File: src/rtl/wb_arb_pkg.sv
// Shared definitions for the two-master round-robin Wishbone arbiter:
// FSM state encoding and watchdog counter sizing.
package wb_arb_pkg;

    typedef enum logic [1:0] {
        IDLE = 2'd0,
        GNT0 = 2'd1,
        GNT1 = 2'd2
    } arb_state_e;

    localparam int TIMEOUT_DEFAULT = 255;
    localparam int WDOG_CNT_W      = $clog2(TIMEOUT_DEFAULT + 1);

    function automatic int cnt_width(input int timeout);
        return $clog2(timeout + 1);
    endfunction

endpackage

File: src/rtl/wb_arb_wdog.sv
// Bus watchdog: counts stalled strobe cycles and flags expiry for one cycle
// when the count reaches TIMEOUT. Only instantiated under WB_ARB_TIMEOUT_EN.
module wb_arb_wdog
    import wb_arb_pkg::*;
#(
    parameter int TIMEOUT = TIMEOUT_DEFAULT,
    parameter int CNT_W   = WDOG_CNT_W
) (
    input  logic clk_i,
    input  logic rst_n_i,
    input  logic inc_i,
    input  logic clr_i,
    output logic expire_o
);

    logic [CNT_W-1:0] cnt_q, cnt_d;

    assign expire_o = (cnt_q == CNT_W'(TIMEOUT));

    // Expiry restarts the count so a still-hung slave is reported again later.
    always_comb begin
        cnt_d = cnt_q;
        if (clr_i || expire_o) begin
            cnt_d = '0;
        end else if (inc_i) begin
            cnt_d = cnt_q + CNT_W'(1);
        end
    end

    always_ff @(posedge clk_i or negedge rst_n_i) begin
        if (!rst_n_i) begin
            cnt_q <= '0;
        end else begin
            cnt_q <= cnt_d;
        end
    end

endmodule

File: src/rtl/wb_arb_rr.sv
// Two-master round-robin Wishbone arbiter with lock-preserving grants.
// Define WB_ARB_TIMEOUT_EN to compile in the bus watchdog (wb_arb_wdog).
module wb_arb_rr
    import wb_arb_pkg::*;
#(
    parameter int ADR_W   = 32,
    parameter int DAT_W   = 32,
    parameter int TIMEOUT = TIMEOUT_DEFAULT
) (
    input  logic               clk_i,
    input  logic               rst_n_i,
    input  logic [ADR_W-1:0]   m0_adr_i,
    input  logic [DAT_W-1:0]   m0_dat_i,
    output logic [DAT_W-1:0]   m0_dat_o,
    input  logic [DAT_W/8-1:0] m0_sel_i,
    input  logic               m0_we_i,
    input  logic               m0_cyc_i,
    input  logic               m0_stb_i,
    output logic               m0_ack_o,
    output logic               m0_err_o,
    output logic               m0_rty_o,
    input  logic [ADR_W-1:0]   m1_adr_i,
    input  logic [DAT_W-1:0]   m1_dat_i,
    output logic [DAT_W-1:0]   m1_dat_o,
    input  logic [DAT_W/8-1:0] m1_sel_i,
    input  logic               m1_we_i,
    input  logic               m1_cyc_i,
    input  logic               m1_stb_i,
    output logic               m1_ack_o,
    output logic               m1_err_o,
    output logic               m1_rty_o,
    output logic [ADR_W-1:0]   s_adr_o,
    output logic [DAT_W-1:0]   s_dat_o,
    output logic [DAT_W/8-1:0] s_sel_o,
    output logic               s_we_o,
    output logic               s_cyc_o,
    output logic               s_stb_o,
    input  logic [DAT_W-1:0]   s_dat_i,
    input  logic               s_ack_i,
    input  logic               s_err_i,
    input  logic               s_rty_i,
    output logic [1:0]         gnt_o
);

    if (TIMEOUT < 2 || TIMEOUT > 65535) begin : g_bad_timeout
        $error("wb_arb_rr: TIMEOUT must be in 2..65535");
    end

    arb_state_e state_q, state_d;
    logic       last_q, last_d;
    logic       rst_sync_q;
    logic       own0, own1, mcyc, mstb, timeout;

    // Release of rst_n_i is retimed so the FSM leaves reset on a clock edge.
    always_ff @(posedge clk_i or negedge rst_n_i) begin
        if (!rst_n_i) begin
            rst_sync_q <= 1'b0;
        end else begin
            rst_sync_q <= 1'b1;
        end
    end

    always_comb begin
        state_d = state_q;
        last_d  = last_q;
        case (state_q)
            IDLE: begin
                if (m0_cyc_i && m1_cyc_i) begin
                    state_d = last_q ? GNT0 : GNT1;
                end else if (m0_cyc_i) begin
                    state_d = GNT0;
                end else if (m1_cyc_i) begin
                    state_d = GNT1;
                end
            end
            GNT0: if (!m0_cyc_i) state_d = m1_cyc_i ? GNT1 : IDLE;
            GNT1: if (!m1_cyc_i) state_d = m0_cyc_i ? GNT0 : IDLE;
            default: state_d = IDLE;
        endcase
        if (state_d == GNT0 && state_q != GNT0) last_d = 1'b0;
        if (state_d == GNT1 && state_q != GNT1) last_d = 1'b1;
    end

    always_ff @(posedge clk_i or negedge rst_n_i) begin
        if (!rst_n_i) begin
            state_q <= IDLE;
            last_q  <= 1'b1;
        end else if (!rst_sync_q) begin
            state_q <= IDLE;
            last_q  <= 1'b1;
        end else begin
            state_q <= state_d;
            last_q  <= last_d;
        end
    end

    assign own0  = (state_q == GNT0);
    assign own1  = (state_q == GNT1);
    assign gnt_o = {own1, own0};
    assign mcyc  = (own0 & m0_cyc_i) | (own1 & m1_cyc_i);
    assign mstb  = (own0 & m0_stb_i) | (own1 & m1_stb_i);

`ifdef WB_ARB_TIMEOUT_EN
    logic busy, term_any;

    assign busy     = mcyc & mstb;
    assign term_any = s_ack_i | s_err_i | s_rty_i;

    wb_arb_wdog #(
        .TIMEOUT (TIMEOUT),
        .CNT_W   (cnt_width(TIMEOUT))
    ) u_wdog (
        .clk_i    (clk_i),
        .rst_n_i  (rst_n_i),
        .inc_i    (busy & ~term_any),
        .clr_i    (term_any | (state_d != state_q) | ~rst_sync_q),
        .expire_o (timeout)
    );
`else
    assign timeout = 1'b0;
`endif

    assign s_cyc_o = mcyc & ~timeout;
    assign s_stb_o = mstb & s_cyc_o;

    always_comb begin
        s_adr_o = '0;
        s_dat_o = '0;
        s_sel_o = '0;
        s_we_o  = 1'b0;
        if (own0) begin
            s_adr_o = m0_adr_i;
            s_dat_o = m0_dat_i;
            s_sel_o = m0_sel_i;
            s_we_o  = m0_we_i;
        end else if (own1) begin
            s_adr_o = m1_adr_i;
            s_dat_o = m1_dat_i;
            s_sel_o = m1_sel_i;
            s_we_o  = m1_we_i;
        end
    end

    // A watchdog expiry replaces whatever the slave reports with an error.
    assign m0_dat_o = s_dat_i;
    assign m1_dat_o = s_dat_i;
    assign m0_ack_o = own0 & s_ack_i & ~timeout;
    assign m0_err_o = own0 & (s_err_i | timeout);
    assign m0_rty_o = own0 & s_rty_i & ~timeout;
    assign m1_ack_o = own1 & s_ack_i & ~timeout;
    assign m1_err_o = own1 & (s_err_i | timeout);
    assign m1_rty_o = own1 & s_rty_i & ~timeout;

endmodule

File: config.mk
export PLATFORM = ihp-sg13g2
export DESIGN_NAME = wb_arb_rr
export DESIGN_NICKNAME = d
export VERILOG_FILES = /design/src/rtl/wb_arb_pkg.sv /design/src/rtl/wb_arb_wdog.sv /design/src/rtl/wb_arb_rr.sv
export SDC_FILE = /design/constraint.sdc
export NUM_CORES = 1
export LEC_CHECK = 0
export BUFFER_PORTS_ARGS = -buffer_cell sg13g2_buf_2
export CAP_MARGIN = 40
export CELL_PAD_IN_SITES_DETAIL_PLACEMENT = 1
export CELL_PAD_IN_SITES_GLOBAL_PLACEMENT = 2
export CORE_AREA = 18 18 172 175
export CTS_CLUSTER_SIZE = 4
export DETAILED_ROUTE_END_ITERATION = 16
export DIE_AREA = 0 0 190 193
export GPL_ROUTABILITY_DRIVEN = 0
export GPL_TIMING_DRIVEN = 0
export PLACE_DENSITY_LB_ADDON = 0.1
export RECOVER_POWER = 25
export SETUP_SLACK_MARGIN = 0.3
export SLEW_MARGIN = 25
export SYNTH_ARGS = -nofsm -noshare
export SYNTH_HDL_FRONTEND = slang
export SYNTH_HIERARCHICAL = 1
export SYNTH_SLANG_ARGS = --single-unit
File: constraint.sdc
create_clock -name clk_i -period 2.1 [get_ports clk_i]
set_clock_uncertainty 0.05 [all_clocks]
set_input_delay 0.315 -clock clk_i [delete_from_list [all_inputs] [get_ports clk_i]]
set_output_delay 0.315 -clock clk_i [all_outputs]
set_load 0.03 [all_outputs]
==> results by group, run 1 <==
STA
  – Unrepaired setup endpoints after global routing: no
  – Slew @ Worst Pin: 0.193 ns
  – Crit path time final: ~1.6 ns
  – Fin crit share: around four fifths
  – Max-fanout violation count: 0
  – Max-Slew Margin vs Limit: between 90 and 100%
  – F_max: roughly 610 MHz
  – Final Max Tran Viols: 0
  – Fin. Hold Viols: 0
  – Final setup viols: 0
  – Setup TNS: 0 ns

Layout
  – Synthesis-to-layout area growth: 120%
  – Fin nets: about 750
  – N_diodes: 0
  – Share of cells above drive strength 1: about 51%

Yosys
  – Synth unique cells: 19
  – Area share of the largest cell type after synthesis: between 30% and 40%
  – Yosys reg bits: 4
  – Cells after Synth: about 250
  – Sequential area share after synthesis: about 8.4%
  – Syn Nets: 432
  – Synthesis warning total: 3
  – Mean Syn Cell Area: roughly 9 sq um
  – Yosys stat area: approximately 2300 sq um
  – Top cell type by total area after synthesis: a22oi_1
  – Post-Syn Area: around 2300 sq um
  – Synth top area cells: a22oi_1, buf_1, inv_1, dfrbpq_1, buf_8

GRT
  – GR Util All Layers: under 10%
  – Largest net degree at the start of global routing: 9
  – Vias in the first global route: ~2700
  – Total congestion overflow: 0
  – Initial antenna violation count: 0
  – First-pass GRT wire length: 24000 um

Floorplanning
  – Die area: approximately 37000 sq um
  – Tapcells: 0
  – Row count: 41
  – Total core area: ~24000 sq um
  – IO Count: approximately 320
  – Starting density of the core: roughly a tenth
  – Die Y: approximately 190 um
  – Die Span X: 190 um

Setup path
  – Most used cell, CP: buf_2
  – Worst flop-to-flop path startpoint: state_q[0]
  – CP Cell Sequence: nor2b_2, buf_8, buf_2, buf_4, buf_2, a22oi_1, inv_1, buf_2
  – Crit path max fanout: 8
  – Crit path depth: 8
  – Worst Reg-to-Reg Cells: 3
  – Kind of critical path: reg -> out
  – CP max-delay cell: dfrbpq_1
  – Crit path arrival time: between 1 and 1.5 ns
  – CP required: ~1.7 ns
  – Worst path top cell family by delay: buffers and inverters
  – R2R Setup Slk: 1.39 ns
  – CP peak stage delay: roughly 0.24 ns
  – Buffers & Inverters on Critical Path: 6
  – Reg-to-Reg End: state_q[0]
  – CP endpoint kind: primary output
  – Critical Path Start Type: flip-flop

Pwr
  – Peak supply drop: 0.993 mV
  – Final Power: approximately 0.00080 W
  – Lkg Pwr: 1140 nW
  – Power per cell area: 155 nW/um^2

Flow run
  – Max-cap violations: 0

Clock tree
  – # hold bufs at CTS: 0
  – H-tree depth: 1
  – TritonCTS clock tree: done
  – CTS root buffer: buf_8
  – Clk pin slew, worst setup/hold paths: 0.02 ns
  – Total CTS buffers: 3
  – Clock Path Buffers: 2
  – TritonCTS Sinks: 4
  – Clock Latency Late Sink: roughly 0.12 ns

Placement
  – IO buf count: a little under 300
  – DPL Wire Length: 16400 um

Route
  – First-pass iteration count of the detailed router: 4
  – Post-Route WL: between 15000 and 20000 um
  – DR DRC count: 0
  – Via/cell ratio: between 4 and 5
  – Wire per inst: roughly 31 um
  – Post-route ant nets: 0
  – DRT iter0 DRCs: 59
  – Via total after detailed routing: about 2500

Min path
  – Hold worst-path end: state_q[1]
  – Worst Hold Class: reg -> reg
  – Hold path depth: 1
  – Worst Hold Launch: rst_sync_q

Run status
  – Status: complete, no violations
## layer usage
metal   vias to the layer above  track usage, %  wire, um
Metal5                        -               0         0
Metal3                       23            8.53      7160
Metal1                     1381               -         -
Metal2                     1118            16.4     10300
Metal4                        0               0       201
## cells in the final DEF (no fill, tap or decap), drive strengths merged
cell type,count
a22oi,70
and2,6
and3,2
buf,393
dfrbpq,4
inv,71
nand2,1
nand2b,2
nand3,4
nor2,1
nor2b,3
nor3,1
o21ai,3
or2,2
tiehi,1
## cells in the mapped netlist
| library cell | number |
|---|---|
| a22oi_1 | 70 |
| and2_1 | 6 |
| and3_1 | 2 |
| buf_1 | 66 |
| buf_2 | 4 |
| buf_4 | 5 |
| buf_8 | 7 |
| dfrbpq_1 | 4 |
| inv_1 | 71 |
| nand2_1 | 1 |
| nand2b_1 | 2 |
| nand3_1 | 4 |
| nor2_1 | 1 |
| nor2b_1 | 1 |
| nor2b_2 | 2 |
| nor3_1 | 1 |
| o21ai_1 | 3 |
| or2_1 | 2 |
| tiehi | 1 |
## sequential cells by signal (all words and copies together), names as in the netlist
signal / cells
state_q: 2
last_q: 1
rst_sync_q: 1
## cell families (layout without fill, tap and decap cells)
logic type | count (synthesis) | after routing | synth area share, %
AO/OA/AOI/OAI | 73 | 73 | 33.6
buffers and inverters | 153 | 464 | 48.7
flip-flops | 4 | 4 | 8.38
AND/OR/NAND/NOR | 22 | 22 | 9.00
other | 1 | 1 | 0.310
## area by class of cell
| type | count | area [sq um] |
|---|---|---|
| plain buffers | 82 | 753 |
| clock buffers | 3 | 70.8 |
| fillers | 1994 | 18700 |
| inverters | 71 | 386 |
| multi-input cells | 95 | 1000 |
| flip-flops and latches | 4 | 196 |
| tie cells | 1 | 7.26 |
| repair buffers | 308 | 2730 |
## report_power, final
part           switching [W]  internal (W)
Sequential        0.00000427      0.000109
Clock              0.0000271      0.000104
Combinational       0.000315      0.000235
## what timing repair did
| item | CTS | global route |
|---|---|---|
| setup buffers | 0 | 3 |
| resized for setup | 3 | 10 |
| cloned | 0 | 0 |
| setup endpoints to repair | 45 | 45 |
## through the flow
step | instances | util [%] | area [sq um] | worst slack [ns] | hold slack, ns
2_1_floorplan | 253 | - | 2340 | 0.994 | 0.233
3_3_place_gp | 542 | 20.9 | 4960 | 0.834 | 0.253
3_5_place_dp | 558 | 21.3 | 5080 | 0.216 | 0.260
4_1_cts | 561 | 21.7 | 5160 | 0.319 | 0.266
5_1_grt | 564 | 21.6 | 5140 | 0.305 | 0.284
6_report | 564 | 21.6 | 5140 | 0.453 | 0.266
## how the worst max path moves through the flow
stage,startpoint,to,slack [ns]
after floorplan,state_q[0],s_dat_o[28],0.99
after global placement,state_q[1],s_adr_o[24],0.83
after detailed placement,state_q[0],s_dat_o[19],0.22
after CTS,state_q[0],s_dat_o[19],0.32
after global routing,state_q[1],s_dat_o[25],0.31
final,state_q[1],s_dat_o[25],0.45
Power figures use the tool's default switching activity.
==> run 2, diff against run 1 <==
- clock period: 2.1 -> 1.6 ns (I/O delays scaled with it)
==> run 2 against run 1 <==
Net effect: hold slack worse by 0.0031 ns; cell count is 1.2% higher; via count is 0.52% higher; critical path depth stayed put; setup slack worse by 0.14 ns; first-iteration DRC count is 8.5% lower; largest power group unchanged; highest routed layer unchanged.
==> results by group, run 2 (same netlist as run 1, synthesis figures left out) <==
Run status
  – Status: complete, no violations

Setup path
  – Crit path max fanout: 8
  – CP endpoint kind: primary output
  – CP required: between 1 and 1.5 ns
  – Critical Path Start Type: flip-flop
  – CP peak stage delay: roughly 0.19 ns
  – CP max-delay cell: dfrbpq_2
  – Most used cell, CP: buf_8
  – Crit path arrival time: between 0.9 and 1 ns
  – CP Cell Sequence: nor2b_2, buf_8, buf_16, buf_8, buf_16, a22oi_1, inv_1, buf_8
  – Kind of critical path: reg -> out

Clock tree
  – TritonCTS clock tree: done
  – Clk pin slew, worst setup/hold paths: 0.02 ns
  – Total CTS buffers: 3
  – Clock Latency Late Sink: 0.12 ns
  – H-tree depth: 1
  – CTS root buffer: buf_8
  – TritonCTS Sinks: 4
  – Clock Path Buffers: 2

Layout
  – Synthesis-to-layout area growth: 178%
  – Fin nets: 752
  – Commonest non-fill, non-tap cell in the layout: buf_2
  – Fin cells: ~570
  – Share of cells above drive strength 1: a little over half
  – # fillers: ~1900
  – Fin util: between 20% and 30%
  – Largest reg by FF count: state_q
  – Register area: 200 sq um
  – Most frequent cells in the layout: buf_2, buf_1, buf_8, a22oi_1, inv_1
  – N_diodes: 0
  – Area occupied by multi-input gates: 1000 sq um
  – Max reg flops: 2
  – Biggest regs: state_q x2, last_q x1, rst_sync_q x1

GRT
  – GR Metal4 Demand/Resource: 0%
  – Initial antenna violation count: 0
  – GRT busiest layer: Metal2
  – First-pass GRT wire length: between 20000 and 25000 um
  – Vias in the first global route: between 2000 and 3000
  – GR Util All Layers: under 10%
  – Total congestion overflow: 0
  – GR Layer Usage Metal2: approximately 17%
  – Global Route Metal3 Usage: under 10%
  – Largest net degree at the start of global routing: 9

Pwr
  – Final Power: around 0.0013 W
  – Sequential power share: a little under an eighth
  – Clock share of power: 13.5%
  – Pint: 0.000790 W
  – Lkg Pwr: between 1000 and 1500 nW
  – NetSw: around 0.00049 W
  – Switching Share: 38.3%
  – Combinational Power Share: 75.0%
  – Peak supply drop: 2.61 mV
  – Power per cell area: around 200 nW/um^2

Floorplanning
  – Die Y: between 150 and 200 um
  – Die area: around 37000 sq um
  – IO Count: 322
  – Row count: 41
  – Tapcells: 0
  – Starting density of the core: just under 10%
  – Die Span X: ~190 um
  – Total core area: 23800 sq um

STA
  – Hold_ws: 0.263 ns
  – Max-Slew Margin vs Limit: a little over nine tenths
  – F_max: about 780 MHz
  – Final Max Tran Viols: 0
  – Fin crit share: between 80 and 90%
  – Fin. Hold Viols: 0
  – Slew @ Worst Pin: around 0.16 ns
  – Crit path time final: between 1 and 1.5 ns
  – Unrepaired setup endpoints after global routing: yes
  – Setup TNS: 0 ns
  – Final setup viols: 0
  – Max-fanout violation count: 0

Route
  – Metal4 wire len: 204 um
  – Via total after detailed routing: around 2500
  – First-pass iteration count of the detailed router: 7
  – Routed wl Metal3: roughly 7000 um
  – DR DRC count: 0
  – Post-Route WL: between 15000 and 20000 um
  – Metal2 wire length: about 11000 um
  – Via/cell ratio: approximately 4.4
  – Wire per inst: 31.8 um
  – Post-route ant nets: 0
  – DRT iter0 DRCs: 54

Flow run
  – Max-cap violations: 0

Placement
  – IO buf count: between 200 and 300
  – DPL Wire Length: 16400 um
  – Dpl cells: approximately 560

Min path
  – Worst Hold Class: reg -> reg
run 2: path summary, 6_finish.rpt:
check                                start     endpoint  slack [ns]  depth (start not counted)
worst max-delay path            state_q[0]  s_adr_o[29]        0.32                          8
worst min-delay path            rst_sync_q   state_q[1]        0.26                          1
worst max register to register  state_q[0]   state_q[0]        0.83                          4
worst min register to register  rst_sync_q   state_q[1]        0.26                          1
max in group asynchronous          rst_n_i   state_q[1]        1.15                          1
min in group asynchronous          rst_n_i   state_q[0]        0.33                          1
run 2: final cells by class:
class | count | share of cell area, %
Buffer | 82 | 13.1
Clock buffer | 3 | 1.09
Inverter | 71 | 6.03
Multi-Input combinational cell | 95 | 15.4
Sequential cell | 4 | 3.07
Tie cell | 1 | 0.112
Timing Repair Buffer | 315 | 61.1
run 2: metrics by stage:
stage	worst slack (ns)	instance area (sq um)
after floorplan	0.569	2340
after global placement	0.409	4960
after detailed placement	-0.209	5080
after CTS	0.278	5990
after global routing	0.244	6500
final	0.316	6500
run 2: timing repair:
| action | in CTS | in global routing |
|---|---|---|
| setup buffers | 6 | 4 |
| setup endpoints to repair | 73 | 64 |
| pin swaps | 0 | 30 |
| hold buffers | 0 | 0 |
| resized for setup | 123 | 59 |
run 2: power groups by stage:
stage                     Sequential (W)  Combinational [W]  Clock, W
after global placement          0.000149           0.000716         0
after global routing            0.000148            0.00102  0.000184
after detailed placement        0.000149           0.000735         0
after floorplan                 0.000147           0.000389         0
after CTS                       0.000148           0.000884  0.000175
final                           0.000148           0.000962  0.000174
run 2: per-layer routing:
layer	up-vias	share of wire [%]
Metal1	1402	-
Metal2	1118	59
Metal3	15	40
Metal4	0	1.1
Metal5	-	0
run 2: worst max-delay path, delay by kind of cell (launching register included):
kind                   cells  cell delay [ns]
AND/OR/NAND/NOR            1             0.14
flip-flops                 1             0.19
buffers and inverters      6             0.48
AO/OA/AOI/OAI              1             0.07
==> run 3, diff against run 2 <==
- clock period: 1.6 -> 1.1 ns (I/O delays scaled with it)
==> run 3 against run 2 <==
Net effect: the run now ends with negative setup slack unresolved; setup slack got worse by 0.39 ns; sequential power increased by 45%; via count grew 2.0%; count of clock-buffer cells in the layout rose by 1; global-route usage about the same; first-iteration DRC count is 46% higher; largest cell class unchanged; highest routed layer unchanged; die area stayed put; design area up 10%; cell count is 1.2% higher; non-clock buffer count increased by 6.
==> results by group, run 3 (same netlist as run 1, synthesis figures left out) <==
Pwr
  – Lkg Pwr: around 1100 nW
  – Peak supply drop: 4.75 mV
  – Combinational Power Share: between 70 and 80%
  – Pint: between 0.001 and 0.0015 W
  – Sequential power share: 10.6%
  – NetSw: roughly 0.00075 W
  – Final Power: between 0.002 and 0.0025 W
  – Switching Share: about 37%
  – Power per cell area: between 200 and 300 nW/um^2
  – Clock share of power: 13.1%

Setup path
  – Crit path arrival time: ~0.96 ns
  – Crit path max fanout: 8
  – CP required: around 0.88 ns
  – Worst path top cell family by delay: buffers and inverters
  – Critical Path Start Type: flip-flop
  – Kind of critical path: reg -> out
  – CP max-delay cell: dfrbpq_2
  – Most used cell, CP: buf_16
  – CP endpoint kind: primary output
  – Buffers & Inverters on Critical Path: 6
  – CP Cell Sequence: nor2b_2, buf_8, buf_16, buf_16, buf_16, a22oi_1, inv_2, buf_8
  – CP peak stage delay: around 0.19 ns

STA
  – Max-fanout violation count: 0
  – Unrepaired setup endpoints after global routing: yes
  – Final setup viols: between 70 and 80
  – Final WS setup: -0.0780 ns
  – Max-Slew Margin vs Limit: 94.2%
  – Final Max Tran Viols: 0
  – F_max: ~850 MHz
  – Crit path time final: 1.18 ns
  – Slew @ Worst Pin: approximately 0.15 ns
  – Hold_ws: around 0.20 ns
  – Fin. Hold Viols: 0
  – Fin crit share: 107%

Route
  – Post-Route WL: between 15000 and 20000 um
  – DRT iter0 DRCs: roughly 80
  – Metal2 wire length: between 10000 and 15000 um
  – Metal4 wire len: between 15 and 20 um
  – Via/cell ratio: between 4 and 5
  – First-pass iteration count of the detailed router: 4
  – Routed wl Metal3: around 7500 um
  – Wire per inst: between 30 and 40 um
  – Post-route ant nets: 0
  – Via total after detailed routing: approximately 2600
  – DR DRC count: 0

Placement
  – Placed cell areas: 5290 sq um
  – IO buf count: 289
  – DPL Wire Length: between 15000 and 20000 um

Clock tree
  – Clock Latency Late Sink: approximately 0.12 ns
  – Total CTS buffers: 3
  – Clock Path Buffers: 2
  – TritonCTS Sinks: 4
  – CTS root buffer: buf_8
  – H-tree depth: 1
  – Clk pin slew, worst setup/hold paths: about 0.020 ns
  – # hold bufs at CTS: 0
  – TritonCTS clock tree: done

Floorplanning
  – Tapcells: 0
  – IO Count: about 320
  – Die area: between 30000 and 40000 sq um
  – Total core area: about 24000 sq um
  – Die Span X: 190 um
  – Die Y: 193 um
  – Row count: 41
  – Starting density of the core: under 10%

Run status
  – Status: finished with violations
  – Failing checks: negative setup slack

Min path
  – Worst Hold Class: in -> reg

Layout
  – Max reg flops: 2
  – Biggest regs: state_q x2, last_q x1, rst_sync_q x1
  – Share of cells above drive strength 1: 69.0%
  – Fin util: between 30% and 40%
  – Fin nets: approximately 760
  – Commonest non-fill, non-tap cell in the layout: buf_2
  – N_diodes: 0
  – Synthesis-to-layout area growth: 207%
  – Most frequent cells in the layout: buf_2, buf_1, buf_8, a22oi_1, inv_2
  – Design Area, Final: a little over 7000 sq um
  – Largest reg by FF count: state_q

GRT
  – Largest net degree at the start of global routing: 9
  – GR Util All Layers: ~6.1%
  – Vias in the first global route: 2883
  – First-pass GRT wire length: 24300 um
  – Initial antenna violation count: 0
  – Total congestion overflow: 0

Flow run
  – Max-cap violations: 0
run 3: cell type report:
| class | instances | area, sq um |
|---|---|---|
| Sequential cell | 4 | 200 |
| Timing Repair Buffer | 321 | 4320 |
| Buffer | 82 | 1050 |
| Fill cell | 1817 | 16600 |
| Clock buffer | 4 | 78.0 |
| Inverter | 71 | 513 |
| Tie cell | 1 | 7.26 |
| Multi-Input combinational cell | 95 | 1010 |
run 3: timing repair:
action	in CTS	in global routing
pin swaps	37	28
setup buffers	12	4
cloned	0	0
setup endpoints to repair	79	80
gates resized for setup	199	13
run 3: worst paths after layout:
| check | slack (ns) | start | cells past startpoint | to |
|---|---|---|---|---|
| hold reg to reg | 0.27 | rst_sync_q | 1 | state_q[1] |
| setup reg to reg | 0.32 | state_q[0] | 5 | state_q[0] |
| hold / removal | 0.20 | m1_cyc_i | 2 | state_q[1] |
| min in group asynchronous | 0.23 | rst_n_i | 1 | state_q[0] |
| max in group asynchronous | 0.74 | rst_n_i | 1 | state_q[1] |
| setup / recovery | -0.08 | state_q[0] | 8 | s_dat_o[17] |
run 3: power groups by stage:
stage	Combinational [W]	Clock (W)	Sequential, W
after floorplan	0.000611	0	0.000216
after global placement	0.00109	0	0.000218
after detailed placement	0.00111	0	0.000218
after CTS	0.00153	0.000268	0.000214
after global routing	0.00163	0.000285	0.000215
final	0.00155	0.000265	0.000214
run 3: routing by layer:
metal	vias to the layer above	part of all wire (%)	track usage, %
Metal4	0	0.095	0
Metal3	2	42	9.22
Metal1	1414	-	-
Metal5	-	0	0
Metal2	1169	58	15.8
run 3: per-stage QoR:
| step | setup slack (ns) | cells | setup TNS (ns) |
|---|---|---|---|
| 2_1_floorplan | 0.218 | 253 | 0 |
| 3_3_place_gp | 0.0514 | 542 | 0 |
| 3_5_place_dp | -0.574 | 558 | -30.39 |
| 4_1_cts | -0.0911 | 574 | -5.22 |
| 5_1_grt | -0.150 | 578 | -9.06 |
| 6_report | -0.0780 | 578 | -4.09 |
